<file path="config.mk">
export PLATFORM = asap7
export DESIGN_NAME = tbus_rx_ctrl
export DESIGN_NICKNAME = d
export VERILOG_FILES = /design/src/rtl/tbus_pkg.sv /design/src/rtl/tbus_fifo.sv /design/src/rtl/tbus_rx_ctrl.sv
export SDC_FILE = /design/constraint.sdc
export NUM_CORES = 1
export LEC_CHECK = 0
export BUFFER_PORTS_ARGS = -buffer_cell BUFx3_ASAP7_75t_R
export CAP_MARGIN = 20
export CORE_AREA = 2 2 11.8 9.6
export CORNER = BC
export CTS_CLUSTER_DIAMETER = 50
export DETAILED_ROUTE_END_ITERATION = 10
export DIE_AREA = 0 0 13.8 11.6
export PLACE_DENSITY = 0.83
export SYNTH_ARGS = -nofsm -noshare
export SYNTH_HDL_FRONTEND = slang
export SYNTH_SLANG_ARGS = --single-unit
</file>
<file path="constraint.sdc">
# times in ps, capacitances in fF
create_clock -name CLK -period 420 [get_ports CLK]
set_input_delay 21 -clock CLK [delete_from_list [all_inputs] [get_ports CLK]]
set_output_delay 21 -clock CLK [all_outputs]
set_load 2 [all_outputs]
</file>
<file path="src/rtl/tbus_pkg.sv">
// Shared types and helpers for the tristate-bus receive controller.
// Latency: n/a (types and a combinational round-robin search).
// Backpressure: n/a.
package tbus_pkg;

   localparam int SRC_W = 3;
   localparam int MAX_N = 1 << SRC_W;

   typedef enum logic [1:0] {
      IDLE,
      GRANT,
      SAMPLE,
      TURN
   } state_t;

   typedef struct packed {
      logic             found;
      logic [SRC_W-1:0] idx;
   } pick_t;

   // Round-robin search starting at ptr+1, wrapping modulo n (n <= MAX_N).
   function automatic pick_t rr_pick(input logic [MAX_N-1:0] req,
                                     input logic [SRC_W-1:0] ptr,
                                     input int               n);
      pick_t            r;
      int               c;
      logic [SRC_W-1:0] ci;
      r = '0;
      for (int i = 1; i <= MAX_N; i++) begin
         c  = (int'(ptr) + i) % n;
         ci = SRC_W'(c);
         if ((i <= n) && !r.found && req[ci]) begin
            r.found = 1'b1;
            r.idx   = ci;
         end
      end
      return r;
   endfunction

endpackage

</file>
<file path="src/rtl/tbus_fifo.sv">
// Small synchronous FIFO holding {source, data} words for the bus receiver.
// Latency: push visible at head one cycle later; head is a register read.
// Backpressure: push ignored when full, pop ignored when empty.
// Ports: CLK/RSTB clock and async active-low reset; i_push/i_push_dat write
// side; i_pop read side; o_dat head word; o_count/o_full/o_empty occupancy.
module tbus_fifo #(
   parameter int DW    = 11,
   parameter int DEPTH = 4
) (
   input  logic                       CLK,
   input  logic                       RSTB,
   input  logic                       i_push,
   input  logic [DW-1:0]              i_push_dat,
   input  logic                       i_pop,
   output logic [DW-1:0]              o_dat,
   output logic [$clog2(DEPTH):0]     o_count,
   output logic                       o_full,
   output logic                       o_empty
);

   localparam int AW = $clog2(DEPTH);

   logic [DW-1:0] r_mem [DEPTH];
   logic [AW-1:0] r_wr;
   logic [AW-1:0] r_rd;
   logic [AW:0]   r_cnt;
   logic          w_push;
   logic          w_pop;

   assign o_full  = (r_cnt == (AW+1)'(DEPTH));
   assign o_empty = (r_cnt == '0);
   assign o_count = r_cnt;
   assign o_dat   = r_mem[r_rd];

   assign w_push = i_push && !o_full;
   assign w_pop  = i_pop && !o_empty;

   // Memory is reset so the head reads zero out of reset.
   always_ff @(posedge CLK or negedge RSTB) begin
      if (!RSTB) begin
         for (int i = 0; i < DEPTH; i++) r_mem[i] <= '0;
         r_wr  <= '0;
         r_rd  <= '0;
         r_cnt <= '0;
      end else begin
         if (w_push) begin
            r_mem[r_wr] <= i_push_dat;
            r_wr        <= r_wr + 1'b1;
         end
         if (w_pop) r_rd <= r_rd + 1'b1;
         case ({w_push, w_pop})
            2'b10:   r_cnt <= r_cnt + 1'b1;
            2'b01:   r_cnt <= r_cnt - 1'b1;
            default: r_cnt <= r_cnt;
         endcase
      end
   end

endmodule

</file>
<file path="src/rtl/tbus_rx_ctrl.sv">
// Round-robin grant of a shared tristate bus with break-before-make and FIFO capture.
// Latency: REQ in cycle t -> ENB in t+1,t+2 -> word pushed end of t+2 -> OUT_VALID t+3.
// Backpressure: no grant while FIFO holds DEPTH words; output is ready/valid.
// Ports: CLK/RSTB clock and async active-low reset; REQ/ENB per-driver request
// and tristate enable; BUS resolved bus value; OUT_* head word, source, handshake;
// FULL FIFO occupancy flag.
module tbus_rx_ctrl
   import tbus_pkg::*;
#(
   parameter int W     = 8,
   parameter int N     = 4,
   parameter int DEPTH = 4
) (
   input  logic             CLK,
   input  logic             RSTB,
   input  logic [N-1:0]     REQ,
   output logic [N-1:0]     ENB,
   input  logic [W-1:0]     BUS,
   output logic [W-1:0]     OUT_DATA,
   output logic [SRC_W-1:0] OUT_SRC,
   output logic             OUT_VALID,
   input  logic             OUT_READY,
   output logic             FULL
);

   localparam int CW = $clog2(DEPTH) + 1;

   state_t           r_state;
   state_t           w_state_nxt;
   logic [SRC_W-1:0] r_win;
   logic [SRC_W-1:0] w_win_nxt;
   logic [SRC_W-1:0] r_ptr;
   pick_t            w_pick;
   logic             w_elig;
   logic             w_grant;
   logic             w_push;
   logic             w_empty;
   logic [CW-1:0]    w_count;
   logic [W+SRC_W-1:0] w_head;

   // Gate on the registered count only: a pop this cycle does not free a slot yet.
   assign w_pick = rr_pick(MAX_N'(REQ), r_ptr, N);
   assign w_elig = w_pick.found && (w_count < CW'(DEPTH));

   always_comb begin
      w_state_nxt = r_state;
      w_win_nxt   = r_win;
      case (r_state)
         IDLE, TURN: begin
            if (w_elig) begin
               w_state_nxt = GRANT;
               w_win_nxt   = w_pick.idx;
            end else begin
               w_state_nxt = IDLE;
            end
         end
         GRANT:   w_state_nxt = SAMPLE;
         SAMPLE:  w_state_nxt = TURN;
         default: w_state_nxt = IDLE;
      endcase
   end

   always_ff @(posedge CLK or negedge RSTB) begin
      if (!RSTB) begin
         r_state <= IDLE;
         r_win   <= '0;
         r_ptr   <= SRC_W'(N - 1);
      end else begin
         r_state <= w_state_nxt;
         r_win   <= w_win_nxt;
         if (r_state == SAMPLE) r_ptr <= r_win;
      end
   end

   // Enables decode from registered state only, so reset drops them at once.
   assign w_grant = (r_state == GRANT) || (r_state == SAMPLE);
   always_comb begin
      ENB = '0;
      for (int i = 0; i < N; i++) ENB[i] = w_grant && (r_win == SRC_W'(i));
   end

   assign w_push = (r_state == SAMPLE);

   tbus_fifo #(
      .DW    (W + SRC_W),
      .DEPTH (DEPTH)
   ) u_fifo (
      .CLK        (CLK),
      .RSTB       (RSTB),
      .i_push     (w_push),
      .i_push_dat ({r_win, BUS}),
      .i_pop      (OUT_VALID && OUT_READY),
      .o_dat      (w_head),
      .o_count    (w_count),
      .o_full     (FULL),
      .o_empty    (w_empty)
   );

   assign OUT_VALID = !w_empty;
   assign OUT_SRC   = w_head[W+SRC_W-1:W];
   assign OUT_DATA  = w_head[W-1:0];

endmodule

</file>
Word level (Yosys, flattened, before mapping):

Cells that the tools add are included.
W data, S select, Z words.

* bits in registers: 58
* bits of input ports: 15
* output and inout port bits: 17
* word-level logic and storage cells: 90

* add/subtract/negate cells: 8
* order comparisons: 8
* eq/ne operators: 9
* multiplexer cells: 21
* bitwise logic cells: 6
* reduce and logical (&&, ||, !) cells: 28

Operators by type and width (count)
* $bwmux W44: 1
* $mux W11: 3
* $bmux W11 S2: 1
* $demux W11 S2: 1
* $lt A3 B4 Y1 const B: 4
* $mux W4: 4
* $bmux W1 S3: 4
* $logic_and A1 B1 Y1: 12
* $reduce_or A2 Y1: 5
* $add A2 B1 Y2 const B: 4
* $eq A2 B2 Y1 const B: 3
* $eq A3 B2 Y1 const B: 2
* $ge A3 B3 Y1 const B: 2
* $logic_not A3 Y1: 2
* $not A2 Y3: 2
* $pmux W2 S3: 1
* $pmux W3 S2: 1
* $logic_not A1 Y1: 5
* $mux W1: 5
* $add A2 B2 Y2 const B: 2
* $and A1 B1 Y1 const A: 4
* $eq A2 B1 Y1 const B: 2
* $add A3 B1 Y3 const B: 1
* $eq A3 B1 Y1 const B: 1
* 8 further kinds: 8

Logic depth before layout (Yosys ltp):

* depth after elaboration: 18
* depth in mapped cells: 6
* mapped depth without buffers: 4

Modules after synthesis:

From an unflattened synthesis, not the netlist that was laid out.

* cells, all modules: 336
* area total of the unflattened synthesis: 47.108 sq um

Modules (own cells, without submodules)
* tbus_fifo: times used 1, cells each 278, area an instance 40.576 sq um, seq. area each 19.333 sq um
* tbus_rx_ctrl: times used 1, cells each 58, area an instance 6.532 sq um, seq. area each 2.274 sq um

Least setup slack after synthesis:

Ideal clock, no wire load.

* kind: register -> register
* start: register r_state[0]
* end: register u_fifo.r_mem[0] in the netlist's numbering
* library setup time: 14.6 ps
* data arrival time: 157.2 ps
* data required time: 405.4 ps
* slack: 248.1 ps
* stages on the path, launching flop included: 6
* path buffers: 1
* period minus slack after synthesis: 171.9 ps
* cell sequence: DFFASRHQNx1 INVx1 AOI211x1 AND3x1 BUFx3 OA21x2

* word-level cells in the longest chain between the ends: 2

RTL lines
* start: declaration: RTL line tbus_rx_ctrl.sv:28 `state_t r_state;`
* start signal: assignment: RTL line tbus_rx_ctrl.sv:69 `r_state <= w_state_nxt;`
* $eq A2 B2 Y1: RTL line tbus_rx_ctrl.sv:82 `assign w_push = (r_state == SAMPLE);`
* $logic_and A1 B1 Y1: RTL line tbus_fifo.sv:35 `assign w_push = i_push && !o_full;`
* end signal: indexed assignment: RTL line tbus_fifo.sv:47 `r_mem[r_wr] <= i_push_dat;`
* end: declaration: RTL line tbus_fifo.sv:23 `logic [DW-1:0] r_mem [DEPTH];`

Every way passes these cells.
A chain may end at the register's enable or synchronous reset.

Worst setup path in the final report:

* start: register u_fifo.r_rd[1]
* end: output OUT_DATA[5]

* word-level cells in the longest chain between the ends: 4

RTL lines
* start: declaration: RTL line tbus_fifo.sv:25 `logic [AW-1:0] r_rd;`
* start signal: assignment: RTL line tbus_fifo.sv:50 `if (w_pop) r_rd <= r_rd + 1'b1;`
* $not A2 Y3 (implied by the code): RTL line tbus_fifo.sv:33 `assign o_dat = r_mem[r_rd];`
* $bmux W11 S2: RTL line tbus_fifo.sv:33
* $mux W11 (implied by the code) (2 in a row): RTL line tbus_fifo.sv:33
* end: declaration: RTL line tbus_rx_ctrl.sv:19 `output logic [W-1:0] OUT_DATA,`

Every way passes these cells. The select of a mux whose other input is x is not followed.

==> PnR_summary.wiki <==
{| class="wikitable"
! Metric !! Value
|-
| Outcome || finished, final reports clean
|-
| Routed via count divided by cell count || 7.147
|-
| Unique masters post-synth || 28
|-
| R2r endpoint || u_fifo.r_mem[1]
|-
| I/O Pins || 32
|-
| Count of standard-cell rows || 27
|-
| Initial detailed-routing violation count || 130
|-
| Total core area || 70.86 µm²
|-
| Count of mapped cells out of synthesis || 328
|-
| Number of max-cap violations || 0
|-
| Final sum of negative setup slack || 0 ps
|-
| Biggest area consumer among synthesized cells || DFFASRHQNx1
|-
| Number of optimization iterations in the first detailed-route pass || 3
|-
| Share of the clock period used by the worst path || 69.04%
|-
| Reg2Reg Depth || 4
|-
| TritonCTS clock tree || done
|-
| Path class of the lowest-slack min-delay path || input port to flop
|-
| Share of the synthesized area in the top cell type || 45.02%
|-
| Combined area of all synthesized cells || 44.63 µm²
|-
| Final Util || 71.40%
|-
| Hold Path Depth || 3
|-
| Vertical die dimension || 11.60 µm
|-
| Final weighted congestion of routability-driven global placement || 0.5473
|-
| M4 wirelength from detailed routing || 103 µm
|-
| Kind of start point of the critical path || flop
|-
| Category of the worst setup path capture point || primary output
|-
| Die Wd || 13.80 µm
|-
| Total routing usage reported by global routing || 6.660%
|-
| DRC violations left || 0
|-
| Per-cell routed wire length || 1.932 µm
|-
| H-tree depth || 2
|-
| Clock Sinks || 53
|-
| # port buffers || 30
|-
| Setup repair after global routing missed its margin || false
|-
| Ant. Diodes || 0
|-
| Cell Area, Placed || 49.12 µm²
|-
| Worst vdd rail ir drop || 8011 µV
|-
| Pin count of the biggest net entering global routing || 54
|-
| Setup WS pre-CTS || 179.6 ps
|-
| Crit path kind || flop to primary output
|-
| DR vias || 3259
|-
| Routed length on M2 || 299 µm
|-
| Flops & latches, synth || 53
|-
| Critical path data required time || 399 ps
|-
| Transition time at the pin with the least slew margin || 146.4 ps
|-
| Async set or reset register ratio after synthesis || 100.0%
|-
| Post-CTS Setup Repair Bufs || 0
|-
| Die footprint || 160.1 µm²
|-
| Crit path arrival time || 269 ps
|-
| # nets final || 416
|-
| Max Clock Freq || 3449 MHz
|-
| Slack of the worst reg-to-reg path || 170 ps
|-
| Number of slew-limit violations in the final report || 0
|-
| Yosys warning count || 1
|-
| Hold Path End || u_fifo.r_rd[0]
|-
| Power per standard cell area || 23170 nW/µm²
|-
| Reported leakage power || 23.35 nW
|-
| Slew headroom || 54.24%
|-
| Leading cell types by total area after synthesis || DFFASRHQNx1, AND4x1, AO21x1
|-
| Starting density of the core || 62.98%
|-
| Overall routed net length || 881 µm
|-
| Estimated wirelength of the detail-placed design || 609.5 µm
|-
| Number of setup violations in the final report || 0
|-
| Area added between synthesis and finish || 13.36%
|-
| Maximum clock insertion buffer count || 2
|-
| Most frequently used cell type in the post-synthesis netlist || DFFASRHQNx1
|-
| Root Buffer Master || BUFx2
|-
| Total gr overflow || 0
|-
| Routed wl M3 || 445 µm
|-
| Critical Path Source || u_fifo.r_rd[1]
|-
| Post-layout min period || 290.0 ps
|-
| Syn avg cell area || 0.1361 µm²
|-
| Post-layout instance area || 50.59 µm²
|-
| Number of nets with antenna violations after detailed routing || 0
|-
| CP Max Fanout || 22
|-
| Hold violation total from the final report || 0
|-
| Worst Skew || 5.327 ps
|-
| Slack of the critical path || 130.0 ps
|-
| Commonest cells in the netlist || DFFASRHQNx1, INVx1, AND4x1, AO21x1, BUFx2
|-
| Top_reg_cell synth || DFFASRHQNx1
|-
| Number of global-route vias before repair || 2940
|-
| Share of layout cells above drive strength 1 || 28.86%
|-
| Portion of the post-synthesis area used by sequential elements || 45.02%
|-
| First-pass GRT wire length || 1423 µm
|-
| Beginning of the worst hold path || OUT_READY
|-
| Number of buffers added by the clock tree synthesis step || 5
|-
| Skew-Pair Late Insertion Delay || 44 ps
|-
| Clk slew on worst S/H paths || 34 ps
|-
| Beginning of the worst register-to-register path || u_fifo.o_count[0]
|}
## where the power goes
| part | switching [mW] | internal [mW] |
|---|---|---|
| registers | 0.0962 | 0.330 |
| clock network | 0.0622 | 0.0356 |
| logic | 0.317 | 0.331 |
## registers in the layout (all words and copies together), names as in the netlist
name / flops
u_fifo.r_rd: 2
u_fifo.o_count: 3
r_win: 2
u_fifo.r_mem: 40
r_state: 2
r_ptr: 2
u_fifo.r_wr: 2
## layout make-up
type | count | area [µm²]
Clock buffer | 6 | 0.5978
Multi-Input combinational cell | 194 | 19.97
Fill cell | 370 | 20.27
Tie cell | 54 | 2.362
Tap cell | 54 | 1.575
Timing Repair Buffer | 44 | 3.703
Clock inverter | 2 | 0.1458
Sequential cell | 53 | 20.09
Inverter | 49 | 2.143
## worst max-delay path by stage
stage / end / slack, ps / cells past startpoint
2_1_floorplan: u_fifo.r_mem[0] / 248 / 5
3_3_place_gp: u_fifo.r_mem[0] / 184 / 4
3_5_place_dp: u_fifo.r_mem[1] / 180 / 4
4_1_cts: OUT_DATA[5] / 135 / 5
5_1_grt: OUT_DATA[6] / 121 / 5
6_report: OUT_DATA[5] / 130 / 5
## critical path: stages, from the launching register on
cell         delay (ps)
DFFASRHQNx1         103
BUFx3                43
NAND2x1               8
OA211x2              26
AO21x1               16
BUFx3                14
## cells by family (layout without fill, tap and decap cells)
logic type	count (synthesis)	in the layout	synth area share, %
AND/OR/NAND/NOR	96	96	20.48
other	2	54	0.1960
AO/OA/AOI/OAI	92	92	22.12
buffers and inverters	79	101	10.03
flip-flops	53	53	45.02
XOR/XNOR	6	6	2.156
## cells in the final DEF, fill, tap and decap left out
cell type / instances
INVx1: 49
OA21x2: 15
NOR2x1: 14
OR3x1: 7
DFFASRHQNx1: 53
INVx3: 2
NAND2x1: 19
AOI21x1: 10
AND2x4: 1
OR4x1: 12
OA211x2: 16
TIEHIx1: 53
BUFx2: 15
BUFx12: 1
OR2x2: 2
AO32x1: 1
XNOR2x2: 6
AO22x1: 1
AO21x2: 19
AND3x1: 8
NAND3x1: 1
AND2x2: 2
AND4x1: 30
AOI211x1: 1
AO211x2: 1
OA31x2: 2
AO21x1: 26
BUFx3: 34
TIELOx1: 1
## timing repair
item,in CTS,in global routing
hold endpoints to repair,63,7
hold buffers,7,3
gates resized for setup,0,0
## layer usage
metal  up-vias  GRT usage, %  share of wire (%)
M1        1209             -                  -
M2        1763         15.27                 34
M4          33         1.598                 12
M3         254         13.38                 51
M7           -             0                  0
M6           0             0                  0
M5           0         2.120                3.6
## per-stage QoR
stage                     total power, mW  hold slack, ps  instances
after CTS                           1.171          0.1577        453
after global placement              1.067           39.05        438
final                               1.172           5.283        456
after floorplan                    0.9741          -4.792        380
after detailed placement            1.078           40.14        438
after global routing                1.213           3.447        456
No activity file was read; power rests on OpenSTA's default activity.
